==> src/rtl/cnn_conv_1x1_sched.sv <==
// Sequencer for the 1x1 convolution datapath: per output channel it streams weights
// from RAM into the conv core, opens one full input pixel pass, then drains the adder results.
module cnn_conv_1x1_sched #(
    parameter int DATA_WIDTH      = 16,
    parameter int IMAGE_WIDTH     = 306,
    parameter int IMAGE_HEIGHT    = 306,
    parameter int CHANNEL_NUM_IN  = 64,
    parameter int CHANNEL_NUM_OUT = 128,
    parameter int ADDR_WIDTH      = 13
) (
    input  logic                  clk,
    input  logic                  reset,
    input  logic                  start,
    input  logic                  stride2_in,
    output logic                  wt_rd_en,
    output logic [ADDR_WIDTH-1:0] wt_rd_addr,
    input  logic [DATA_WIDTH-1:0] wt_rd_data,
    output logic                  valid_weight_out,
    output logic [DATA_WIDTH-1:0] weight_out,
    output logic                  stride2,
    output logic                  pxl_en,
    input  logic                  pxl_valid_in,
    input  logic                  res_valid_in,
    output logic [7:0]            oc_idx,
    output logic                  busy,
    output logic                  done,
    output logic                  err
);

    localparam int PIXEL_BEATS = IMAGE_WIDTH * IMAGE_HEIGHT * CHANNEL_NUM_IN;
    localparam int CNT_W       = $clog2(PIXEL_BEATS + 1);
    localparam int RD_W        = $clog2(CHANNEL_NUM_IN + 1);

    localparam logic [CNT_W-1:0] PIX_LAST = CNT_W'(PIXEL_BEATS - 1);
    localparam logic [CNT_W-1:0] OUT_S1   = CNT_W'(IMAGE_WIDTH * IMAGE_HEIGHT);
    localparam logic [CNT_W-1:0] OUT_S2   = CNT_W'((IMAGE_WIDTH / 2) * (IMAGE_HEIGHT / 2));
    localparam logic [RD_W-1:0]  RD_LAST  = RD_W'(CHANNEL_NUM_IN - 1);
    localparam logic [7:0]       OC_LAST  = 8'(CHANNEL_NUM_OUT - 1);

    typedef enum logic [2:0] {
        S_IDLE,
        S_LOAD,
        S_STREAM,
        S_DRAIN,
        S_DONE
    } state_t;

    state_t                  state_q, state_d;
    logic                    wt_rd_en_q, wt_rd_en_d;
    logic [ADDR_WIDTH-1:0]   wt_rd_addr_q, wt_rd_addr_d;
    logic [RD_W-1:0]         rd_cnt_q, rd_cnt_d;
    logic                    rd_en_dly_q, rd_en_dly_d;
    logic                    valid_weight_q, valid_weight_d;
    logic [DATA_WIDTH-1:0]   weight_q, weight_d;
    logic                    stride2_q, stride2_d;
    logic                    pxl_en_q, pxl_en_d;
    logic [CNT_W-1:0]        pix_cnt_q, pix_cnt_d;
    logic [CNT_W-1:0]        res_cnt_q, res_cnt_d;
    logic [7:0]              oc_idx_q, oc_idx_d;
    logic                    busy_q, busy_d;
    logic                    done_q, done_d;
    logic                    err_q, err_d;

    logic [CNT_W-1:0]        out_beats;
    logic                    res_window;
    logic                    pix_ok;
    logic                    res_ok;
    logic                    res_over;

    assign out_beats  = stride2_q ? OUT_S2 : OUT_S1;
    assign res_window = (state_q == S_STREAM) || (state_q == S_DRAIN);
    assign pix_ok     = pxl_valid_in && pxl_en_q;
    assign res_over   = res_cnt_q >= out_beats;
    assign res_ok     = res_valid_in && res_window && !res_over;

    always_comb begin
        state_d        = state_q;
        wt_rd_en_d     = wt_rd_en_q;
        wt_rd_addr_d   = wt_rd_addr_q;
        rd_cnt_d       = rd_cnt_q;
        rd_en_dly_d    = wt_rd_en_q;
        valid_weight_d = rd_en_dly_q;
        weight_d       = rd_en_dly_q ? wt_rd_data : weight_q;
        stride2_d      = stride2_q;
        pxl_en_d       = pxl_en_q;
        pix_cnt_d      = pix_cnt_q;
        res_cnt_d      = res_cnt_q;
        oc_idx_d       = oc_idx_q;
        busy_d         = busy_q;
        done_d         = 1'b0;
        err_d          = err_q
                         | (pxl_valid_in && !pxl_en_q)
                         | (res_valid_in && !res_window)
                         | (res_valid_in && res_window && res_over);

        // Offending beats are dropped; legal pixel and result beats may coincide.
        if (pix_ok) begin
            pix_cnt_d = pix_cnt_q + CNT_W'(1);
        end
        if (res_ok) begin
            res_cnt_d = res_cnt_q + CNT_W'(1);
        end

        case (state_q)
            S_IDLE: begin
                if (start) begin
                    stride2_d    = stride2_in;
                    oc_idx_d     = 8'd0;
                    wt_rd_en_d   = 1'b1;
                    wt_rd_addr_d = '0;
                    rd_cnt_d     = '0;
                    pix_cnt_d    = '0;
                    res_cnt_d    = '0;
                    busy_d       = 1'b1;
                    state_d      = S_LOAD;
                end
            end

            S_LOAD: begin
                if (wt_rd_en_q) begin
                    rd_cnt_d = rd_cnt_q + RD_W'(1);
                    if (rd_cnt_q == RD_LAST) begin
                        wt_rd_en_d = 1'b0;
                    end else begin
                        wt_rd_addr_d = wt_rd_addr_q + ADDR_WIDTH'(1);
                    end
                end
                // The read burst is contiguous, so the last weight is the one with no read behind it.
                if (valid_weight_q && !rd_en_dly_q) begin
                    pxl_en_d = 1'b1;
                    state_d  = S_STREAM;
                end
            end

            S_STREAM: begin
                if (pix_ok && (pix_cnt_q == PIX_LAST)) begin
                    pxl_en_d = 1'b0;
                    state_d  = S_DRAIN;
                end
            end

            S_DRAIN: begin
                // A channel may already be complete on entry if results arrived during the stream.
                if (res_cnt_d == out_beats) begin
                    if (oc_idx_q == OC_LAST) begin
                        done_d  = 1'b1;
                        busy_d  = 1'b0;
                        state_d = S_DONE;
                    end else begin
                        oc_idx_d     = oc_idx_q + 8'd1;
                        wt_rd_en_d   = 1'b1;
                        wt_rd_addr_d = wt_rd_addr_q + ADDR_WIDTH'(1);
                        rd_cnt_d     = '0;
                        pix_cnt_d    = '0;
                        res_cnt_d    = '0;
                        state_d      = S_LOAD;
                    end
                end
            end

            S_DONE: begin
                state_d = S_IDLE;
            end

            default: begin
                state_d = S_IDLE;
            end
        endcase
    end

    always_ff @(posedge clk) begin
        if (reset) begin
            state_q        <= S_IDLE;
            wt_rd_en_q     <= 1'b0;
            wt_rd_addr_q   <= '0;
            rd_cnt_q       <= '0;
            rd_en_dly_q    <= 1'b0;
            valid_weight_q <= 1'b0;
            weight_q       <= '0;
            stride2_q      <= 1'b0;
            pxl_en_q       <= 1'b0;
            pix_cnt_q      <= '0;
            res_cnt_q      <= '0;
            oc_idx_q       <= 8'd0;
            busy_q         <= 1'b0;
            done_q         <= 1'b0;
            err_q          <= 1'b0;
        end else begin
            state_q        <= state_d;
            wt_rd_en_q     <= wt_rd_en_d;
            wt_rd_addr_q   <= wt_rd_addr_d;
            rd_cnt_q       <= rd_cnt_d;
            rd_en_dly_q    <= rd_en_dly_d;
            valid_weight_q <= valid_weight_d;
            weight_q       <= weight_d;
            stride2_q      <= stride2_d;
            pxl_en_q       <= pxl_en_d;
            pix_cnt_q      <= pix_cnt_d;
            res_cnt_q      <= res_cnt_d;
            oc_idx_q       <= oc_idx_d;
            busy_q         <= busy_d;
            done_q         <= done_d;
            err_q          <= err_d;
        end
    end

    assign wt_rd_en         = wt_rd_en_q;
    assign wt_rd_addr       = wt_rd_addr_q;
    assign valid_weight_out = valid_weight_q;
    assign weight_out       = weight_q;
    assign stride2          = stride2_q;
    assign pxl_en           = pxl_en_q;
    assign oc_idx           = oc_idx_q;
    assign busy             = busy_q;
    assign done             = done_q;
    assign err              = err_q;

endmodule

==> config.mk <==
export PLATFORM = asap7
export DESIGN_NAME = cnn_conv_1x1_sched
export DESIGN_NICKNAME = d
export VERILOG_FILES = /design/src/rtl/cnn_conv_1x1_sched.sv
export SDC_FILE = /design/constraint.sdc
export NUM_CORES = 1
export LEC_CHECK = 0
export BUFFER_PORTS_ARGS = -buffer_cell BUFx2_ASAP7_75t_R
export CAP_MARGIN = 5
export CORE_MARGIN = 1.2
export CORE_UTILIZATION = 30
export CORNER = TC
export CTS_CLUSTER_SIZE = 28
export DETAILED_ROUTE_END_ITERATION = 6
export MAX_ROUTING_LAYER = M5
export SLEW_MARGIN = 25
export SYNTH_ARGS = -nofsm -noshare
export SYNTH_HDL_FRONTEND = slang
export SYNTH_SLANG_ARGS = --single-unit
==> constraint.sdc <==
# times in ps, capacitances in fF
create_clock -name clk -period 710 [get_ports clk]
set_input_delay 142 -clock clk [delete_from_list [all_inputs] [get_ports clk]]
set_output_delay 142 -clock clk [all_outputs]
set_load 2 [all_outputs]
# After elaboration in Yosys (flattened, before gate mapping)
# Index checks and enable logic that the tools add are counted.
[totals] register_bits=101 latch_bits=0 ram_bits=0 rom_bits=0 in_bits=22 output_inout_bits=44 elab_cells=112 n_memories=0
[classes] n_addsub=5 n_mul=0 div=0 magnitude_cmp=1 eq_ne=15 shifts=0 n_mux=45 bitwise=5 reduce_logical=26
[ops] cell="$mux 23" count=8
[ops] cell="$pmux 23 s2" count=2
[ops] cell="$mux 13" count=5
[ops] cell="$add 23x1->23 const B" count=2
[ops] cell="$pmux 13 s3" count=1
[ops] cell="$mux 7" count=4
[ops] cell="$mux 8" count=3
[ops] cell="$eq 23x17->1" count=1
[ops] cell="$eq 23x23->1 const B" count=1
[ops] cell="$ge 23x17->1" count=1
[ops] cell="$pmux 7 s3" count=1
[ops] cell="$mux 17" count=1
[ops] cell="$pmux 8 s2" count=1
[ops] cell="$reduce_and 4->1" count=4
[ops] cell="$mux 3" count=5
[ops] cell="$add 13x1->13 const B" count=1
[ops] cell="$pmux 3 s4" count=1
[ops] cell="$mux 1" count=10
[ops] cell="$ne 2x2->1 const B" count=5
[ops] cell="$add 8x1->8 const B" count=1
[ops] cell="$eq 8x7->1 const B" count=1
[ops] cell="$logic_and 1x1->1" count=8
[ops] cell="$add 7x1->7 const B" count=1
[ops] cell="$eq 7x6->1 const B" count=1
[ops] cell="other kinds (17)" count=28

# Depth between registers and ports, before layout
# Gate-level depths: netlist of the first run.
[logic_depth] depth_word=8 depth_mapped=16

# Worst setup path after synthesis of the first run
# Ideal clock, no wire load.
[synth_path] path_type="input -> register" startpoint="input pxl_valid_in" endpoint="register pix_cnt_q[22]" arrival_ps=549.7 required_time_ps=693.2 path_slack_ps=143.5 cell_stages=11 path_cell_list="INVx1 -> OR4x1 -> OR3x1 -> OR4x1 -> OR2x2 -> OR3x1 -> OR3x1 -> OR4x1 -> OR5x1 -> XOR2x2 -> AND2x2"
[synth_via] elab_chain_len=5
[synth_rtl] element="start: declaration" line_no="22" rtl="input logic pxl_valid_in,"
[synth_rtl] element="$logic_and 1x1->1 *" line_no="72" rtl="assign pix_ok = pxl_valid_in && pxl_en_q;"
[synth_rtl] element="$mux 23 *" line_no="97" rtl="if (pix_ok) begin"
[synth_rtl] element="$mux 23" line_no="145" rtl="if (oc_idx_q == OC_LAST) begin"
[synth_rtl] element="$mux 23" line_no="144" rtl="if (res_cnt_d == out_beats) begin"
[synth_rtl] element="$pmux 23 s2 *" line_no="104" rtl="case (state_q)"
[synth_rtl] element="end signal: assignment" line_no="198" rtl="pix_cnt_q <= pix_cnt_d;"
[synth_rtl] element="end: declaration" line_no="57" rtl="logic [CNT_W-1:0] pix_cnt_q, pix_cnt_d;"
# Mark *: on every way between the ends. The rest lies on a longest branch, timed or not.
# A chain may end at the register's enable or synchronous reset.

# Final worst setup path of the first run
[layout_path] startpoint="register stride2_q, in the netlist stride2" endpoint="register pix_cnt_q[17]"
[layout_via] elab_chain_len=8
[layout_rtl] element="start: declaration" line_no="55" rtl="logic stride2_q, stride2_d;"
[layout_rtl] element="start signal: assignment" line_no="196" rtl="stride2_q <= stride2_d;"
[layout_rtl] element="$mux 17 *" line_no="70" rtl="assign out_beats = stride2_q ? OUT_S2 : OUT_S1;"
[layout_rtl] element="$ge 23x17->1" line_no="73" rtl="assign res_over = res_cnt_q >= out_beats;"
[layout_rtl] element="$logic_not 1->1" line_no="74" rtl="assign res_ok = res_valid_in && res_window && !res_over;"
[layout_rtl] element="$logic_and 1x1->1" line_no="74"
[layout_rtl] element="$mux 23" line_no="100" rtl="if (res_ok) begin"
[layout_rtl] element="$eq 23x17->1 *" line_no="144"
[layout_rtl] element="$mux 23 *" line_no="144"
[layout_rtl] element="$pmux 23 s2 *" line_no="104"
# Marked as above.

==> metrics.txt, run 1 <==
DP Area 85.9 um^2; DRT antenna net count 0; leading post-synthesis cells by cell area DFFHQNx1, AND3x1, NAND2x1; Setup WS post-layout 96.3 ps; GPL Wtd Cong 0.651; fill cell count 1253; Startpoint Class register; routed wl M3 720 um; Worst Path Arrival 678 ps; Synth Area per Inst 0.125 um^2; achievable frequency 1630 MHz; cts-stage hold buffer count 0; syn_nets 665; Synth cell types 45; clk_skew 5.47 ps; H-Tree Depth 3; first element of the critical path stride2$_SDFFE_PP0P_; min-delay src res_cnt_q[19]$_SDFF_PP0_; Placeable Area 264 um^2; port bufs 65; Vias 5688; largest net degree at the start of global routing 49; nets@finish 711; Warnings, synthesis 1; critical path capture point type register; M4 WL post-DR 157 um; Tmin final 614 ps; first-pass GRT wire length 2470 um; hold crit path type reg2reg; Clock Path Buffers 2; top post-synthesis cells by count DFFHQNx1, INVx1, AND3x1, NAND2x1, OR3x1; Initial DRT Pass Iterations 4; Num Clock Sinks 101; worst skew pair latency 69 ps; DRC violations left 0; CTS tree done; vias in the first global route 5117; pre-CTS setup slack 98.4 ps; Top Ports 66; count of final max-slew check failures 0; unrepaired setup endpoints after global routing no; #FFs+latches synth 101; Yosys top cell by area DFFHQNx1; Initial Util 30.5%; Final setup viols 0; post-cts gate resize count 0; CTS buffer count 9; maximum fanout along the worst path 35; WHS 54.3 ps; top cell type's share of synthesized area 36.5%; VDD IR max 2.24 mV; post-route cell area 88.1 um^2; status finished, final reports clean; Worst-path clk slew 28 ps; CP required 774 ps; row cnt 60; CP Class reg2reg; Worst R2R Setup Slack 96 ps; Clock Tree Root BUFx4; max-cap viol count 0; final worst-path cycle share 86.4%; count leader, synth DFFHQNx1; endpoints failing hold 0; register area share after synthesis 36.5%; global-route total usage across every layer 6.94%; height of the die 18.8 um; Max-slew headroom 55.4%; post-route setup TNS 0 ps; Mapped Area 80.7 um^2; worst slew pin tran 143 ps; Die W 18.8 um; P&R area growth vs syn 9.25%; total setup buffers inserted after CTS 0; LEAKAGE 78.7 nW; Layout Cells excl Fill 814; die area 353 um^2; Synth Flop Type DFFHQNx1; # placed instances 798; Overflow after GRT 0; mean number of vias per cell 6.99; share of cells above drive strength 1 30.5%; M2 Routed Length 669 um; n_diodes 0; DRT iter0 DRCs 190; Cells after Synth 643; Critical R2R Launch stride2$_SDFFE_PP0P_; final WL 1570 um; Async SR Flop Fraction 0%; WL/cell 1.93 um; Cell Pwr Density 5270 nW/um^2; DP HPWL 1120 um
## worst paths after layout
kind                              endpoint  depth (start not counted)
setup / recovery  pix_cnt_q[17]$_SDFF_PP0_                         12
hold / removal    res_cnt_q[19]$_SDFF_PP0_                          1
setup reg to reg  pix_cnt_q[17]$_SDFF_PP0_                         12
hold reg to reg   res_cnt_q[19]$_SDFF_PP0_                          1
## metrics by stage
stage	power [W]	util [%]
2_1_floorplan	0.000357	-
3_3_place_gp	0.000365	32.5
3_5_place_dp	0.000365	32.5
4_1_cts	0.000468	33.4
5_1_grt	0.000481	33.4
6_report	0.000464	33.4
## sequential cells by signal (all words and copies together), names as in the netlist, 3 cells and up
register / flops
oc_idx: 8
wt_rd_addr: 13
rd_cnt_q: 7
pix_cnt_q: 23
weight_out: 16
state_q: 3
res_cnt_q: 23
## per-layer routing
metal / share of wire [%] / vias to the layer above / global-route usage [%]
M6: 0 / 0 / -
M4: 10 / 25 / 2.12
M1: - / 2334 / -
M5: 1.6 / 0 / 0.968
M3: 46 / 257 / 9.95
M7: 0 / - / -
M2: 43 / 3072 / 13.1
## critical path: stages, from the launching register on
cell,delay (ps)
DFFHQNx1,86
BUFx3,43
OR4x1,36
AND4x1,19
OR5x1,59
NAND2x1,34
OA211x2,37
AND4x1,30
AND5x1,46
OA211x2,35
OA22x2,55
NOR2x2,67
AND2x2,49
## where the power goes
| group | internal (W) | switching [W] |
|---|---|---|
| Clock | 0.0000490 | 0.0000590 |
| Sequential | 0.000188 | 0.0000143 |
| Combinational | 0.0000600 | 0.0000936 |
| Total | 0.000297 | 0.000167 |
## final cells by class
type	instances	area [um^2]	share of cell area (%)
clock inverter	3	0.467	0.529
tap	120	3.50	3.97
multi-input combinational	420	43.9	49.8
timing repair buffer	71	5.26	5.97
inverter	86	3.78	4.28
clock buffer	13	1.75	1.99
sequential	101	29.5	33.4
## kinds of logic (layout without fill, tap and decap cells)
family                     Yosys count  after routing  share of synthesized area [%]
buffers and inverters              122            173                           9.04
xor gates and xnor gates            17             17                           3.38
AOI/OAI and AO/OA                  131            131                           18.9
and+or+nand+nor                    271            271                           32.0
DFF                                101            101                           36.5
adders and majority gates            1              1                          0.163
## layout by cell type, fill, tap and decap left out, types with 4 or more instances in the layout
cell type	n
NOR3x1	4
OA211x2	27
AND3x1	48
XOR2x2	10
OR2x2	16
INVx1	85
OA21x2	11
AO21x1	28
OR5x1	12
OAI21x1	25
NOR2x1	26
AO32x2	10
AO32x1	5
XNOR2x2	7
BUFx3	6
AOI21x1	13
OR3x1	34
OR4x1	21
AND2x2	28
BUFx4	9
AND5x1	8
AND4x1	17
NAND2x1	47
DFFHQNx1	101
BUFx2	66
Power figures use the tool's default switching activity.
==> run 2, diff against run 1 <==
--- a/config.mk
+++ b/config.mk
@@ -8,11 +8,11 @@
 export BUFFER_PORTS_ARGS = -buffer_cell BUFx2_ASAP7_75t_R
 export CAP_MARGIN = 5
 export CORE_MARGIN = 1.2
-export CORE_UTILIZATION = 30
+export CORE_UTILIZATION = 59
 export CORNER = TC
-export CTS_CLUSTER_SIZE = 28
 export DETAILED_ROUTE_END_ITERATION = 6
 export MAX_ROUTING_LAYER = M5
+export PLACE_DENSITY = 0.82
 export SLEW_MARGIN = 25
 export SYNTH_ARGS = -nofsm -noshare
 export SYNTH_HDL_FRONTEND = slang
==> metrics.txt, run 2 (synthesis gave the netlist of run 1 again) <==
WL/cell 1.82 um (-5.5%); CTS tree done; clk_skew 4.53 ps (-0.943 ps); final WL 1410 um (-10%); nets@finish 708 (-0.42%); share of cells above drive strength 1 30.2% (-0.30 points); row cnt 42 (-30%); first-pass GRT wire length 2350 um (-4.7%); Initial Util 61.3% (+31 points); largest net degree at the start of global routing 36 (-27%); max-cap viol count 0 (unchanged); Worst-path clk slew 29 ps (about the same); M3 global-route usage 18.0% (+8.0 points); fill cell count 692 (-45%); CTS buffer count 9 (unchanged); # placed instances 759 (-4.9%); P&R area growth vs syn 7.16%; cts-stage hold buffer count 0 (unchanged); critical path capture point type register; Hold Path Cell Cnt 1 (unchanged); Layout Cells excl Fill 775 (-4.8%); Tmin final 600 ps (-13.8 ps); H-Tree Depth 3 (unchanged); Clock Path Buffers 2 (unchanged); post-cts gate resize count 0 (unchanged); LEAKAGE 77.4 nW (-1.6%); Max-slew headroom 33.3% (-22 points); Worst R2R Setup Slack 110 ps (+14 ps); DP HPWL 1040 um (-7.0%); Top Ports 66 (unchanged); worst skew pair latency 67 ps (about the same); Cell Pwr Density 5170 nW/um^2 (-1.9%); CP Class reg2reg; mean number of vias per cell 7.33 (+5.0%); post-route setup TNS 0 ps (unchanged); DRT antenna net count 0 (unchanged); Final setup viols 0 (unchanged); total setup buffers inserted after CTS 0 (unchanged); global-route total usage across every layer 11.7% (+4.7 points); endpoints failing hold 0 (unchanged); commonest non-fill, non-tap cells in the layout DFFHQNx1, INVx1, BUFx2; maximum fanout along the worst path 35 (unchanged); n_diodes 0 (unchanged); hold crit path type reg2reg; DRT iter0 DRCs 179 (-5.8%); final worst-path cycle share 84.5% (-1.9 points); VDD IR max 1.74 mV (-22%); Finished Core Util 65.7% (+32 points); WHS Endpoint res_cnt_q[19]$_SDFF_PP0_; GPL Wtd Cong 0.591 (-9.3%); min-delay src res_cnt_q[19]$_SDFF_PP0_; Overflow after GRT 0 (unchanged); gr busiest metal M2; Worst Path Arrival 654 ps (-24 ps); count of final max-slew check failures 0 (unchanged); DRC violations left 0 (unchanged); Startpoint Class register; die area 199 um^2 (-44%); Num Clock Sinks 101 (unchanged); height of the die 14.1 um (-25%); CP required 765 ps (-10 ps); Critical R2R Launch stride2$_SDFFE_PP0P_; most common cell after layout, fill and taps aside DFFHQNx1; vias in the first global route 5241 (+2.4%); GR Util M4 2.16% (+0.040 points); R2R cell count 11 (-1); achievable frequency 1670 MHz (+2.3%); GRT M2 Usage 20.2% (+7.1 points); Die W 14.1 um (-25%); port bufs 65 (unchanged); Placeable Area 132 um^2 (-50%); Vias 5684 (-0.070%); worst slew pin tran 213 ps (+70.7 ps); capturing point of the worst reg2reg path pix_cnt_q[1]$_SDFF_PP0_; Initial DRT Pass Iterations 4 (unchanged); Clock Tree Root BUFx4; unrepaired setup endpoints after global routing no; status finished, final reports clean
-- run 2: cell type report --
class | instances | area (um^2) | area share (%)
Multi-Input combinational cell | 420 | 43.9 | 50.8
Sequential cell | 101 | 29.5 | 34.1
Timing Repair Buffer | 68 | 5.00 | 5.79
Inverter | 86 | 3.78 | 4.37
Tap cell | 84 | 2.45 | 2.83
Clock buffer | 11 | 1.11 | 1.28
Clock inverter | 5 | 0.729 | 0.843
-- run 2: power breakdown --
| part | leakage (nW) | internal [W] | switching [W] |
|---|---|---|---|
| Combinational | 53.2 | 0.0000601 | 0.0000935 |
| Sequential | 22.2 | 0.000189 | 0.0000140 |
| Clock | 1.93 | 0.0000315 | 0.0000593 |
-- run 2: worst max path at each step --
| stage | from | end | slack, ps |
|---|---|---|---|
| CTS | stride2$_SDFFE_PP0P_ | pix_cnt_q[18]$_SDFF_PP0_ | 117 |
| floorplan | pxl_valid_in | pix_cnt_q[22]$_SDFF_PP0_ | 143 |
| global placement | pxl_valid_in | pix_cnt_q[22]$_SDFF_PP0_ | 112 |
| detailed placement | pxl_valid_in | pix_cnt_q[22]$_SDFF_PP0_ | 106 |
| global route | stride2$_SDFFE_PP0P_ | pix_cnt_q[18]$_SDFF_PP0_ | 91 |
| finish | stride2$_SDFFE_PP0P_ | pix_cnt_q[1]$_SDFF_PP0_ | 110 |
-- run 2: per-stage QoR --
step	power, W	hold slack [ps]	worst slack [ps]	cell area (um^2)
after floorplan	0.000357	52.2	143	80.7
after global placement	0.000361	54.3	112	84.6
after detailed placement	0.000364	55.0	106	84.6
after CTS	0.000449	54.9	117	86.4
after global routing	0.000464	56.8	90.6	86.4
final	0.000447	54.9	110	86.4
-- run 2: worst max-delay path: stages, from the launching register on --
cell	delay [ps]
DFFHQNx1	82
BUFx3	43
OR4x1	40
AOI221x1	39
AO21x1	51
OR3x1	61
AO21x1	31
AOI21x1	10
OA211x2	44
OA22x2	56
NOR2x2	67
AND3x1	44
-- run 2: per-layer routing --
layer	routed length [um]	up-vias	share of wire [%]
M5	44	0	3.1
M4	111	42	7.9
M3	704	259	50
M7	0	-	0
M2	554	3055	39
M6	0	0	0
M1	-	2328	-
